## src/rtl/calc2_port_if.sv

```systemverilog
// Request/response bundle for one calc2 port: master drives requests, the
// engine (slave) answers with tagged responses and reports queue status.
interface calc2_port_if #(
  parameter int DEPTH = 4
);
  localparam int CW = $clog2(DEPTH + 1);

  logic [3:0]    req_cmd_in;
  logic [31:0]   req_data_in;
  logic [1:0]    req_tag_in;
  logic [1:0]    out_resp;
  logic [31:0]   out_data;
  logic [1:0]    out_tag;
  logic [CW-1:0] fifo_count;
  logic          drop_pulse;

  modport master (
    output req_cmd_in, req_data_in, req_tag_in,
    input  out_resp, out_data, out_tag, fifo_count, drop_pulse
  );

  modport slave (
    input  req_cmd_in, req_data_in, req_tag_in,
    output out_resp, out_data, out_tag, fifo_count, drop_pulse
  );
endinterface

```

## src/rtl/calc2_port_engine.sv

```systemverilog
// Responder for one calc2 port: captures two-cycle requests, queues them in
// order, runs add/sub/shift and returns one tagged response per accepted request.
//   state  | meaning
//   S_IDLE | waiting for a nonzero cmd; cmd, op1 and tag latched on exit
//   S_OP2  | operand2 sampled on this edge and pushed into the FIFO
module calc2_port_engine #(
  parameter int DEPTH   = 4,
  parameter int ALU_LAT = 2
) (
  input logic         c_clk,
  input logic         reset,
  calc2_port_if.slave port
);
  localparam int CW = $clog2(DEPTH + 1);
  localparam int PW = $clog2(DEPTH);
  localparam int TW = $clog2(ALU_LAT + 1);

  typedef enum logic {S_IDLE, S_OP2} cap_state_t;

  cap_state_t    state, state_nxt;
  logic          cap_en, wr_try, wr_ok, pop;
  logic [3:0]    cap_cmd;
  logic [31:0]   cap_op1;
  logic [1:0]    cap_tag;

  logic [3:0]    fifo_cmd [DEPTH];
  logic [31:0]   fifo_op1 [DEPTH];
  logic [31:0]   fifo_op2 [DEPTH];
  logic [1:0]    fifo_tag [DEPTH];
  logic [PW-1:0] wr_ptr, rd_ptr;
  logic [CW-1:0] count;
  logic          drop_q;

  logic          alu_busy;
  logic [TW-1:0] alu_cnt;
  logic [1:0]    res_resp, head_resp, resp_q;
  logic [31:0]   res_data, head_data, data_q;
  logic [1:0]    res_tag, tag_q;
  logic [32:0]   sum;

  always_ff @(posedge c_clk or posedge reset) begin
    if (reset) state <= S_IDLE;
    else       state <= state_nxt;
  end

  always_comb begin
    state_nxt = state;
    cap_en    = 1'b0;
    wr_try    = 1'b0;
    case (state)
      S_IDLE: if (port.req_cmd_in != 4'h0) begin
        cap_en    = 1'b1;
        state_nxt = S_OP2;
      end
      S_OP2: begin
        wr_try    = 1'b1;
        state_nxt = S_IDLE;
      end
      default: state_nxt = S_IDLE;
    endcase
  end

  always_ff @(posedge c_clk or posedge reset) begin
    if (reset) begin
      cap_cmd <= '0;
      cap_op1 <= '0;
      cap_tag <= '0;
    end else if (cap_en) begin
      cap_cmd <= port.req_cmd_in;
      cap_op1 <= port.req_data_in;
      cap_tag <= port.req_tag_in;
    end
  end

  // A full FIFO still accepts when the head leaves on the same edge.
  assign pop   = !alu_busy && (count != '0);
  assign wr_ok = wr_try && ((count < CW'(DEPTH)) || pop);

  always_ff @(posedge c_clk or posedge reset) begin
    if (reset) begin
      wr_ptr <= '0;
      rd_ptr <= '0;
      count  <= '0;
      drop_q <= 1'b0;
      for (int i = 0; i < DEPTH; i++) begin
        fifo_cmd[i] <= '0;
        fifo_op1[i] <= '0;
        fifo_op2[i] <= '0;
        fifo_tag[i] <= '0;
      end
    end else begin
      if (wr_ok) begin
        fifo_cmd[wr_ptr] <= cap_cmd;
        fifo_op1[wr_ptr] <= cap_op1;
        fifo_op2[wr_ptr] <= port.req_data_in;
        fifo_tag[wr_ptr] <= cap_tag;
        wr_ptr           <= wr_ptr + PW'(1);
      end
      if (pop) rd_ptr <= rd_ptr + PW'(1);
      if (wr_ok && !pop)      count <= count + CW'(1);
      else if (pop && !wr_ok) count <= count - CW'(1);
      drop_q <= wr_try && !wr_ok;
    end
  end

  always_comb begin
    head_resp = 2'b10;
    head_data = '0;
    sum       = {1'b0, fifo_op1[rd_ptr]} + {1'b0, fifo_op2[rd_ptr]};
    case (fifo_cmd[rd_ptr])
      4'h1: if (!sum[32]) begin
        head_resp = 2'b01;
        head_data = sum[31:0];
      end
      4'h2: if (fifo_op2[rd_ptr] <= fifo_op1[rd_ptr]) begin
        head_resp = 2'b01;
        head_data = fifo_op1[rd_ptr] - fifo_op2[rd_ptr];
      end
      4'h5: begin
        head_resp = 2'b01;
        head_data = fifo_op1[rd_ptr] << fifo_op2[rd_ptr][4:0];
      end
      4'h6: begin
        head_resp = 2'b01;
        head_data = fifo_op1[rd_ptr] >> fifo_op2[rd_ptr][4:0];
      end
      default: ;
    endcase
  end

  // Result is computed at load; the down-counter only paces its release.
  always_ff @(posedge c_clk or posedge reset) begin
    if (reset) begin
      alu_busy <= 1'b0;
      alu_cnt  <= '0;
      res_resp <= '0;
      res_data <= '0;
      res_tag  <= '0;
      resp_q   <= '0;
      data_q   <= '0;
      tag_q    <= '0;
    end else begin
      resp_q <= '0;
      data_q <= '0;
      tag_q  <= '0;
      if (pop) begin
        alu_busy <= 1'b1;
        alu_cnt  <= TW'(ALU_LAT);
        res_resp <= head_resp;
        res_data <= head_data;
        res_tag  <= fifo_tag[rd_ptr];
      end else if (alu_busy) begin
        alu_cnt <= alu_cnt - TW'(1);
        if (alu_cnt == TW'(1)) begin
          alu_busy <= 1'b0;
          resp_q   <= res_resp;
          data_q   <= res_data;
          tag_q    <= res_tag;
        end
      end
    end
  end

  assign port.out_resp   = resp_q;
  assign port.out_data   = data_q;
  assign port.out_tag    = tag_q;
  assign port.fifo_count = count;
  assign port.drop_pulse = drop_q;
endmodule

```

## src/flat_wrapper.sv

```systemverilog
// flat-port wrapper written by rule: the top's interface ports become plain ports
module calc2_port_engine_flat 
#(
  parameter int DEPTH   = 4,
  parameter int ALU_LAT = 2
)
  (c_clk, reset, port_req_cmd_in, port_req_data_in, port_req_tag_in, port_out_resp, port_out_data, port_out_tag, port_fifo_count, port_drop_pulse);
  calc2_port_if #(.DEPTH(DEPTH)) port_i ();
  input logic c_clk;
  input logic reset;
  input wire logic [$bits(port_i.req_cmd_in)-1:0] port_req_cmd_in;
  input wire logic [$bits(port_i.req_data_in)-1:0] port_req_data_in;
  input wire logic [$bits(port_i.req_tag_in)-1:0] port_req_tag_in;
  output wire logic [$bits(port_i.out_resp)-1:0] port_out_resp;
  output wire logic [$bits(port_i.out_data)-1:0] port_out_data;
  output wire logic [$bits(port_i.out_tag)-1:0] port_out_tag;
  output wire logic [$bits(port_i.fifo_count)-1:0] port_fifo_count;
  output wire logic [$bits(port_i.drop_pulse)-1:0] port_drop_pulse;
  assign port_i.req_cmd_in = port_req_cmd_in;
  assign port_i.req_data_in = port_req_data_in;
  assign port_i.req_tag_in = port_req_tag_in;
  assign port_out_resp = port_i.out_resp;
  assign port_out_data = port_i.out_data;
  assign port_out_tag = port_i.out_tag;
  assign port_fifo_count = port_i.fifo_count;
  assign port_drop_pulse = port_i.drop_pulse;
  calc2_port_engine #(.DEPTH(DEPTH), .ALU_LAT(ALU_LAT)) u_core (.c_clk(c_clk), .reset(reset), .port(port_i));
endmodule
```

## config.mk

```make
export PLATFORM = asap7
export DESIGN_NAME = calc2_port_engine_flat
export DESIGN_NICKNAME = d
export VERILOG_FILES = /design/src/rtl/calc2_port_if.sv /design/src/rtl/calc2_port_engine.sv /design/src/flat_wrapper.sv
export SDC_FILE = /design/constraint.sdc
export NUM_CORES = 1
export LEC_CHECK = 0
export BUFFER_PORTS_ARGS = -buffer_cell BUFx2_ASAP7_75t_R
export CAP_MARGIN = 20
export CORE_MARGIN = 0.5
export CORE_UTILIZATION = 25
export CORNER = TC
export CTS_BUF_LIST = BUFx16f_ASAP7_75t_R
export CTS_CLUSTER_SIZE = 16
export DETAILED_ROUTE_END_ITERATION = 8
export GPL_TIMING_DRIVEN = 0
export PLACE_DENSITY = 0.47
export SKIP_LAST_GASP = 1
export SLEW_MARGIN = 25
export SYNTH_ARGS = -nofsm -noshare
export SYNTH_HDL_FRONTEND = slang
export SYNTH_SLANG_ARGS = --single-unit
```

## constraint.sdc

```tcl
# times in ps, capacitances in fF
create_clock -name c_clk -period 1039 [get_ports c_clk]
set_input_delay 0 -clock c_clk [delete_from_list [all_inputs] [get_ports c_clk]]
set_output_delay 0 -clock c_clk [all_outputs]
set_load 10 [all_outputs]
```

After elaboration in Yosys (flattened, before gate mapping)
Index checks and enable logic that the tools add are counted. Widths: inputs -> output; s select.

Register bits: 402. Bits in latches: 0. Bits in writable memories: 0. Bits in read-only memories: 0. Input port bits: 40. Memories kept: 0.

Add/sub/neg operators: 7. $mul: 0. Div/mod/pow operators: 0. Magnitude comparators: 5. Equality and inequality tests: 5. Shift-type cells: 2. Muxes and demuxes: 48. Bitwise gates (word level): 3. Reductions and logical operators: 15.

Operator list (count): $mux 32 (10); $bwmux 128 (2); $bmux 32 s2 (2); $pmux 32 s4 (1); $demux 32 s2 (1); $add 32x32->33 (1); $le 32x32->1 (1); $shl 32x5->32 (1); $shr 32x5->32 (1); $sub 32x32->32 (1); $mux 2 (13); $bwmux 16 (1); $mux 4 (3); $bmux 4 s2 (1); $bwmux 8 (1); $demux 4 s2 (1); $eq 4x3->1 const B (2); $ge 3x3->1 const B (2); $logic_and 1x1->1 (6); $mux 1 (6); $mux 3 (2); $not 2->3 (2); $pmux 2 s3 (1); $add 2x1->2 const B (2); 18 further kinds (21).

Longest topological paths before layout
Gate-level depths: netlist of the first run.

Depth in word-level cells: 8. Depth in mapped cells: 21. Mapped depth without buffers: 15.

Worst setup path before layout of the first run
No wires, ideal clock.

Path type: reg-to-reg. From: register u_core.rd_ptr[0]. To: register u_core.res_data[12]. Data arrival time: 628.3 ps. Required time: 1011.1 ps. Path slack: 382.8 ps. Stages on the path, launching flop included: 22. Buffers on the path: 6. Path through: DFFASRHQNx1 -> BUFx6f -> INVx3 -> BUFx4f -> BUFx3 -> AO211x2 -> AND2x2 -> INVx2 -> BUFx2 -> BUFx2 -> FAx1 -> INVx1 -> OR3x1 -> AND4x1 -> OA211x2 -> OA31x2 -> OA21x2 -> AO221x1 -> BUFx2 -> AO211x2 -> AO32x1 -> AOI22x1.

Longest elaborated chain between the ends: 7. Elaborated cells between the ends (all ways): 22.

Ends and longest elaborated chain: start: declaration (RTL line calc2_port_engine.sv:30) `logic [PW-1:0] wr_ptr, rd_ptr;`; start signal: assignment (RTL line calc2_port_engine.sv:99) `if (pop) rd_ptr <= rd_ptr + PW'(1);`; $not 2->3 (not written as such) *; $bmux 32 s2; $mux 32, on equally long branches (2 in series); $sub 32x32->32 (tied with other cells) (RTL line calc2_port_engine.sv:117) `head_data = fifo_op1[rd_ptr] - fifo_op2[rd_ptr];`; $mux 32, on equally long branches (RTL line calc2_port_engine.sv:115, calc2_port_engine.sv:111); $pmux 32 s4 * (RTL line calc2_port_engine.sv:110) `case (fifo_cmd[rd_ptr])`; end signal: assignment (RTL line calc2_port_engine.sv:150) `res_data <= head_data;`; end: declaration (RTL line calc2_port_engine.sv:37) `logic [31:0] res_data, head_data, data_q;`.

Every way passes the cells marked *; elsewhere a longest branch is shown, timed or not. The select of a mux whose other input is x is not followed. A chain may end at the register's enable or synchronous reset.

Final worst setup path of the first run
From: register u_core.rd_ptr[1]. To: register u_core.res_data[18].

Same word-level chain as after synthesis.

==> results of run 1 <==
logic make-up (layout without fill, tap and decap cells):
group                      after synthesis  in the layout  synth area share (%)
adders and majority gates               61             61                  1.86
other                                    1            402               0.00989
DFF                                    402            402                  34.4
and+or+nand+nor                       1061           1061                  21.5
xor gates and xnor gates                63             63                  2.29
AOI/OAI and AO/OA                     1142           1142                  33.9
buffers and inverters                  398            734                  6.01
how the worst max path moves through the flow:
stage	depth (start not counted)	end	from
4_1_cts	20	u_core.res_data[25]$_DFFE_PP0P_	u_core.rd_ptr[1]$_DFFE_PP0P_
3_5_place_dp	20	u_core.res_data[18]$_DFFE_PP0P_	u_core.rd_ptr[1]$_DFFE_PP0P_
5_1_grt	20	u_core.res_data[18]$_DFFE_PP0P_	u_core.rd_ptr[1]$_DFFE_PP0P_
6_report	20	u_core.res_data[18]$_DFFE_PP0P_	u_core.rd_ptr[1]$_DFFE_PP0P_
3_3_place_gp	2	u_core.fifo_op2[43]$_DFFE_PP0P_	reset
2_1_floorplan	21	u_core.res_data[12]$_DFFE_PP0P_	u_core.rd_ptr[0]$_DFFE_PP0P_
layout by cell type, fill, tap and decap left out, types with 64 or more instances in the layout:
master,count
BUFx2,522
DFFASRHQNx1,402
TIEHIx1,402
AND2x2,344
NAND2x1,298
OA21x2,275
AOI21x1,173
OA211x2,163
AO21x1,143
INVx1,127
OR3x1,120
AO211x2,115
OR2x2,89
AOI211x1,80
AND3x1,68
NOR2x1,67
AO221x1,64
per-stage QoR:
stage / utilization, % / cell area (um2)
CTS: 28.8 / 506
global placement: 27.1 / 477
global route: 28.8 / 506
finish: 28.8 / 506
floorplan: - / 460
detailed placement: 27.3 / 480
area by class of cell:
cell class / count / area [um2]
Buffer: 267 / 20.8
Clock buffer: 29 / 9.30
Clock inverter: 3 / 0.875
Fill cell: 8297 / 1250
Inverter: 131 / 5.89
Multi-Input combinational cell: 2327 / 263
Sequential cell: 402 / 152
Tap cell: 388 / 11.3
Tie cell: 402 / 17.6
Timing Repair Buffer: 304 / 24.8
metal layers:
| layer | GRT usage, % | vias up | wire length [um] |
|---|---|---|---|
| M7 | 0 | - | 0 |
| M6 | 0 | 0 | 0 |
| M5 | 1.12 | 0 | 252 |
| M4 | 2.55 | 158 | 1600 |
| M3 | 20.6 | 2326 | 7860 |
| M2 | 27.4 | 21500 | 7210 |
| M1 | - | 12200 | - |
sequential cells by signal, indices dropped and copies added (netlist names), 2 cells and up:
| register | cells |
|---|---|
| u_core.alu_cnt | 2 |
| u_core.cap_cmd | 4 |
| u_core.cap_op1 | 32 |
| u_core.cap_tag | 2 |
| u_core.fifo_cmd | 16 |
| u_core.fifo_op1 | 128 |
| u_core.fifo_op2 | 128 |
| u_core.fifo_tag | 8 |
| u_core.port.fifo_count | 3 |
| u_core.port.out_data | 32 |
| u_core.port.out_resp | 2 |
| u_core.port.out_tag | 2 |
| u_core.rd_ptr | 2 |
| u_core.res_data | 32 |
| u_core.res_resp | 2 |
| u_core.res_tag | 2 |
| u_core.wr_ptr | 2 |
critical path, stage by stage, from the launching register on:
cell,delay [ps]
DFFASRHQNx1,81
INVx2,33
BUFx3,45
BUFx2,56
AO211x2,40
AND2x2,32
INVx2,20
BUFx2,37
BUFx2,50
FAx1,32
INVx1,31
OR3x1,35
AND4x1,26
OA211x2,36
OA31x2,29
OA21x2,33
AO221x1,43
AOI21x1,35
BUFx2,49
AO221x1,43
OA21x2,23
==> impl_metrics.csv, run 1 <==
group,metric,value,unit
outcome,status,"completed",
route,drc,0,
finish,drive_above_1_share,45.4,%
finish,diodes,0,
yosys,ys_top_cells_by_area,"DFFASRHQNx1 34%, AND2x2 6.8%, OA21x2 6.3%, AO211x2 6.1%, NAND2x1 5.9%",
clock_network,cts.sink_count,402,
die,rows,155,
sta,grt_setup_unrepaired,"false",
die,ioPinCount,80,
yosys,syn_avg_cell_area,0.141,um2
die,coreArea,0.00176,mm2
sta,hold_viol_final,0,
critical_path,crit_fanout,11,
run,cap_viol_max_count,0,
sta,max-slew-margin-rel,40.2,%
yosys,async_reset_ff_share,100,%
route,drt_first_pass_iters,4,
route,routedWlPerCell,3.98,um
global_routing,grt_pass1_wl,22.7,mm
sta,tns,0,ps
critical_path,r2r_cells,20,
yosys,syn_area,442,um2
yosys,synth_ff_type,"DFFASRHQNx1",
clock_network,cts_made_buffers,29,
yosys,postSynthCellCount,3128,
clock_network,postCtsSetupRepairBufs,0,
critical_path,cp.required,1108,ps
yosys,yosys.area.top_type,"DFFASRHQNx1",
clock_network,hold_buffers,218,
yosys,synth-seq-cells,402,
sta,finalSetupViolCount,0,
sta,period_share,83.3,%
route,vias,36200,
yosys,synth.most_common_cell,"DFFASRHQNx1",
finish,layout.cells.non_filler,4253,
clock_network,cts_buffer_depth,3,
die,die_w,43.1,um
die,initial_core_util,25.2,%
finish,area_delta_synth_final,14.5,%
critical_path,path_class,"reg2reg",
finish,nets,3907,
yosys,ys_seq_area_share,34.4,%
clock_network,cts_root_buf,"BUFx16f",
route,drtIter0Drc,845,
hold_path,hold_start,"port_req_data_in[14]",
global_routing,grt_max_degree,77,
hold_path,holdPathStages,6,
placed_design,pre_cts_ws,200,ps
sta,max_freq,1160,MHz
route,via_per_inst,8.51,
placed_design,routabilityCongestion,0.646,
critical_path,r2r_start,"u_core.rd_ptr[1]$_DFFE_PP0P_",
clock_network,insertion_delay,95,ps
placed_design,dp_hpwl,13.4,mm
hold_path,whs_endpoint,"u_core.fifo_op2[46]$_DFFE_PP0P_",
global_routing,grt_overflow,0,
global_routing,grt_pass1_vias,29300,
die,die_h,43.1,um
critical_path,cp-start-kind,"flip-flop",
yosys,synthTopCellsByCount,"402 x DFFASRHQNx1, 344 x AND2x2, 298 x NAND2x1",
critical_path,timing.reg2reg.setup_slack,174,ps
sta,setup_slack,174,ps
yosys,yosysWarningCount,1,
placed_design,place_inst,4003,
placed_design,portBuffers,79,
sta,slew_viol_final,0,
global_routing,grt_use_total,10.6,%
sta,hold_slack,13.7,ps
clock_network,clk_pin_slew,16,ps
critical_path,crit_path_end_kind,"flip-flop",
critical_path,worstReg2RegEnd,"u_core.res_data[18]$_DFFE_PP0P_",
sta,tightest_slew,191,ps
critical_path,cp.arrival,935,ps
sta,clock_skew,15.8,ps
yosys,synthDominantCellAreaShare,34.4,%
route,ant_nets,0,
route,routed_wl,16.9,mm
yosys,ys_types,49,
clock_network,cts_max_level,1,
sta,period_needed,865,ps
clock_network,cts_tree,"done",
hold_path,hold_class,"in2reg",
die,die-area,0.00185,mm2
Power of run 1 is left out: the tool's default activity adds up to more than one toggle a clock period on the data nets, which glitch-free logic cannot reach.
==> inputs of run 2 (changes only) <==
PLACE_DENSITY = 0.46   (was 0.47)
clock period = 806 ps   (was 1039 ps; I/O delays follow)
==> run 2 against run 1 <==
  * Non-clock buffer count is 10 lower
  * Die area stayed put
  * Final area decreased by 0.25%
  * Critical endpoint is now u_core.res_data[5]$_DFFE_PP0P_
  * Via count down 0.64%
==> impl_metrics.csv, run 2 (synthesis results as in run 1) <==
group,metric,value,unit
outcome,status,"completed",
sta,max-slew-margin-rel,49.9,%
placed_design,portBuffers,79,
sta,setup_slack,25.5,ps
clock_network,cts_tree,"done",
critical_path,cp.required,877,ps
clock_network,clk_pin_slew,16,ps
route,ant_nets,0,
finish,fillCellCount,8165,
finish,nets,3897,
sta,clock_skew,14.4,ps
critical_path,cp_num_buf_inv,6,
die,rows,155,
critical_path,cpMostUsedCell,"BUFx3",
clock_network,insertion_delay,93,ps
die,ioPinCount,80,
critical_path,crit_slowest_cell,"DFFASRHQNx1",
finish,drive_above_1_share,45.3,%
critical_path,crit_fanout,25,
sta,period_needed,781,ps
sta,tns,0,ps
route,drt_first_pass_iters,5,
clock_network,cts_made_buffers,29,
run,cap_viol_max_count,0,
global_routing,grt_use_total,10.7,%
sta,finalSetupViolCount,0,
route,drtIter0Drc,743,
global_routing,grt_overflow,0,
finish,final_common_cell,"BUFx2",
global_routing,grt_pass1_wl,22.9,mm
sta,tightest_slew,160,ps
critical_path,timing.reg2reg.setup_slack,25,ps
die,initial_core_util,25.2,%
route,routed_wl,17.1,mm
sta,grt_setup_unrepaired,"false",
sta,max_freq,1280,MHz
hold_path,hold_class,"in2reg",
critical_path,cp-start-kind,"flip-flop",
finish,area_delta_synth_final,14.2,%
finish,diodes,0,
route,vias,36000,
clock_network,postCtsSetupRepairBufs,0,
critical_path,critPathTopFamily,"compound AO/OA/AOI/OAI gates",
placed_design,dp_hpwl,13.5,mm
clock_network,cts_buffer_depth,3,
clock_network,cts_root_buf,"BUFx16f",
finish,final_cell_mix,"512 x BUFx2, 402 x DFFASRHQNx1, 402 x TIEHIx1, 344 x AND2x2, 298 x NAND2x1",
critical_path,slowest_delay,60,ps
sta,period_share,96.8,%
finish,reg.largest.list,"u_core.fifo_op1: 128 flops, u_core.fifo_op2: 128 flops",
sta,hold_viol_final,0,
sta,slew_viol_final,0,
critical_path,cp_cell_sequence,"BUFx6f -> BUFx3 -> BUFx3 -> AND2x2 -> AO211x2 -> AND2x2 -> INVx2 -> FAx1 -> INVx1 -> OR3x1 -> AND4x1 -> OA211x2 -> OA31x2 -> OA21x2 -> AO221x1 -> AOI21x1 -> BUFx3 -> OA21x2 -> OA31x2",
clock_network,cts_max_level,1,
die,coreArea,0.00176,mm2
critical_path,crit_path_end_kind,"flip-flop",
critical_path,path_class,"reg2reg",
die,die_w,43.1,um
critical_path,cp.arrival,852,ps
clock_network,cts.sink_count,402,
global_routing,grt_pass1_vias,29400,
placed_design,routabilityCongestion,0.636,
route,drc,0,
route,via_per_inst,8.47,
placed_design,pre_cts_ws,-26.2,ps
die,die_h,43.1,um
global_routing,grt_max_degree,68,
route,routedWlPerCell,4.03,um
die,die-area,0.00185,mm2
run 2: cell count changes in the layout (fill, tap and decap cells not counted), sizes merged:
cell,previous run,this run
BUF,600,590
INV,132,134
CKINVDC,2,1
run 2: repair_timing:
action,CTS,global route
pin swaps,0,0
hold buffers,213,0
setup endpoints to repair,31,17
endpoints found under the hold margin,272,0
run 2: final cells by class:
| cell class | instances | area, um2 | area share (%) |
|---|---|---|---|
| sequential | 402 | 152 | 30.2 |
| tap | 388 | 11.3 | 2.24 |
| tie | 402 | 17.6 | 3.48 |
| inverter | 131 | 5.89 | 1.17 |
| clock inverter | 4 | 0.685 | 0.136 |
| timing repair buffer | 298 | 24.0 | 4.75 |
| clock buffer | 29 | 9.30 | 1.84 |
| buffer | 263 | 20.5 | 4.06 |
| multi-input combinational | 2327 | 263 | 52.1 |
run 2: worst reg2reg max path: cells and delay by family, from the launching register on:
kind / cells / stage delay (ps)
and+or+nand+nor: 4 / 131
DFF: 1 / 60
AOI/OAI and AO/OA: 8 / 268
buffers and inverters: 6 / 262
adders and majority gates: 1 / 43
run 2: per-layer routing:
layer,GRT usage [%],vias to the layer above,wire (um)
M2,27.3,21300,7250
M6,0,2,7
M4,2.87,185,1610
M5,1.35,6,328
M3,20.8,2257,7890
M7,0.0417,-,7
M1,-,12200,-
run 2: path summary, 6_finish.rpt:
check | from | to | depth (start not counted)
worst max-delay path | u_core.rd_ptr[0]$_DFFE_PP0P_ | u_core.res_data[5]$_DFFE_PP0P_ | 19
worst min-delay path | port_req_data_in[11] | u_core.fifo_op2[107]$_DFFE_PP0P_ | 6
worst max register to register | u_core.rd_ptr[0]$_DFFE_PP0P_ | u_core.res_data[5]$_DFFE_PP0P_ | 19
worst min register to register | u_core.res_data[26]$_DFFE_PP0P_ | u_core.port.out_data[26]$_DFF_PP0_ | 1
max in group asynchronous | reset | u_core.fifo_op2[6]$_DFFE_PP0P_ | 11
min in group asynchronous | reset | u_core.port.out_resp[1]$_DFF_PP0_ | 7
run 2: per-stage QoR:
step | cells | hold WS, ps | cell area (um2) | util, %
after detailed placement | 4002 | 14.6 | 480 | 27.3
after floorplan | 3529 | 7.91 | 460 | -
after global routing | 4244 | 4.13 | 505 | 28.7
final | 4244 | 10.1 | 505 | 28.7
after global placement | 3996 | 27.6 | 477 | 27.1
after CTS | 4246 | 0.155 | 505 | 28.7
Power of run 2 is left out for the same reason.
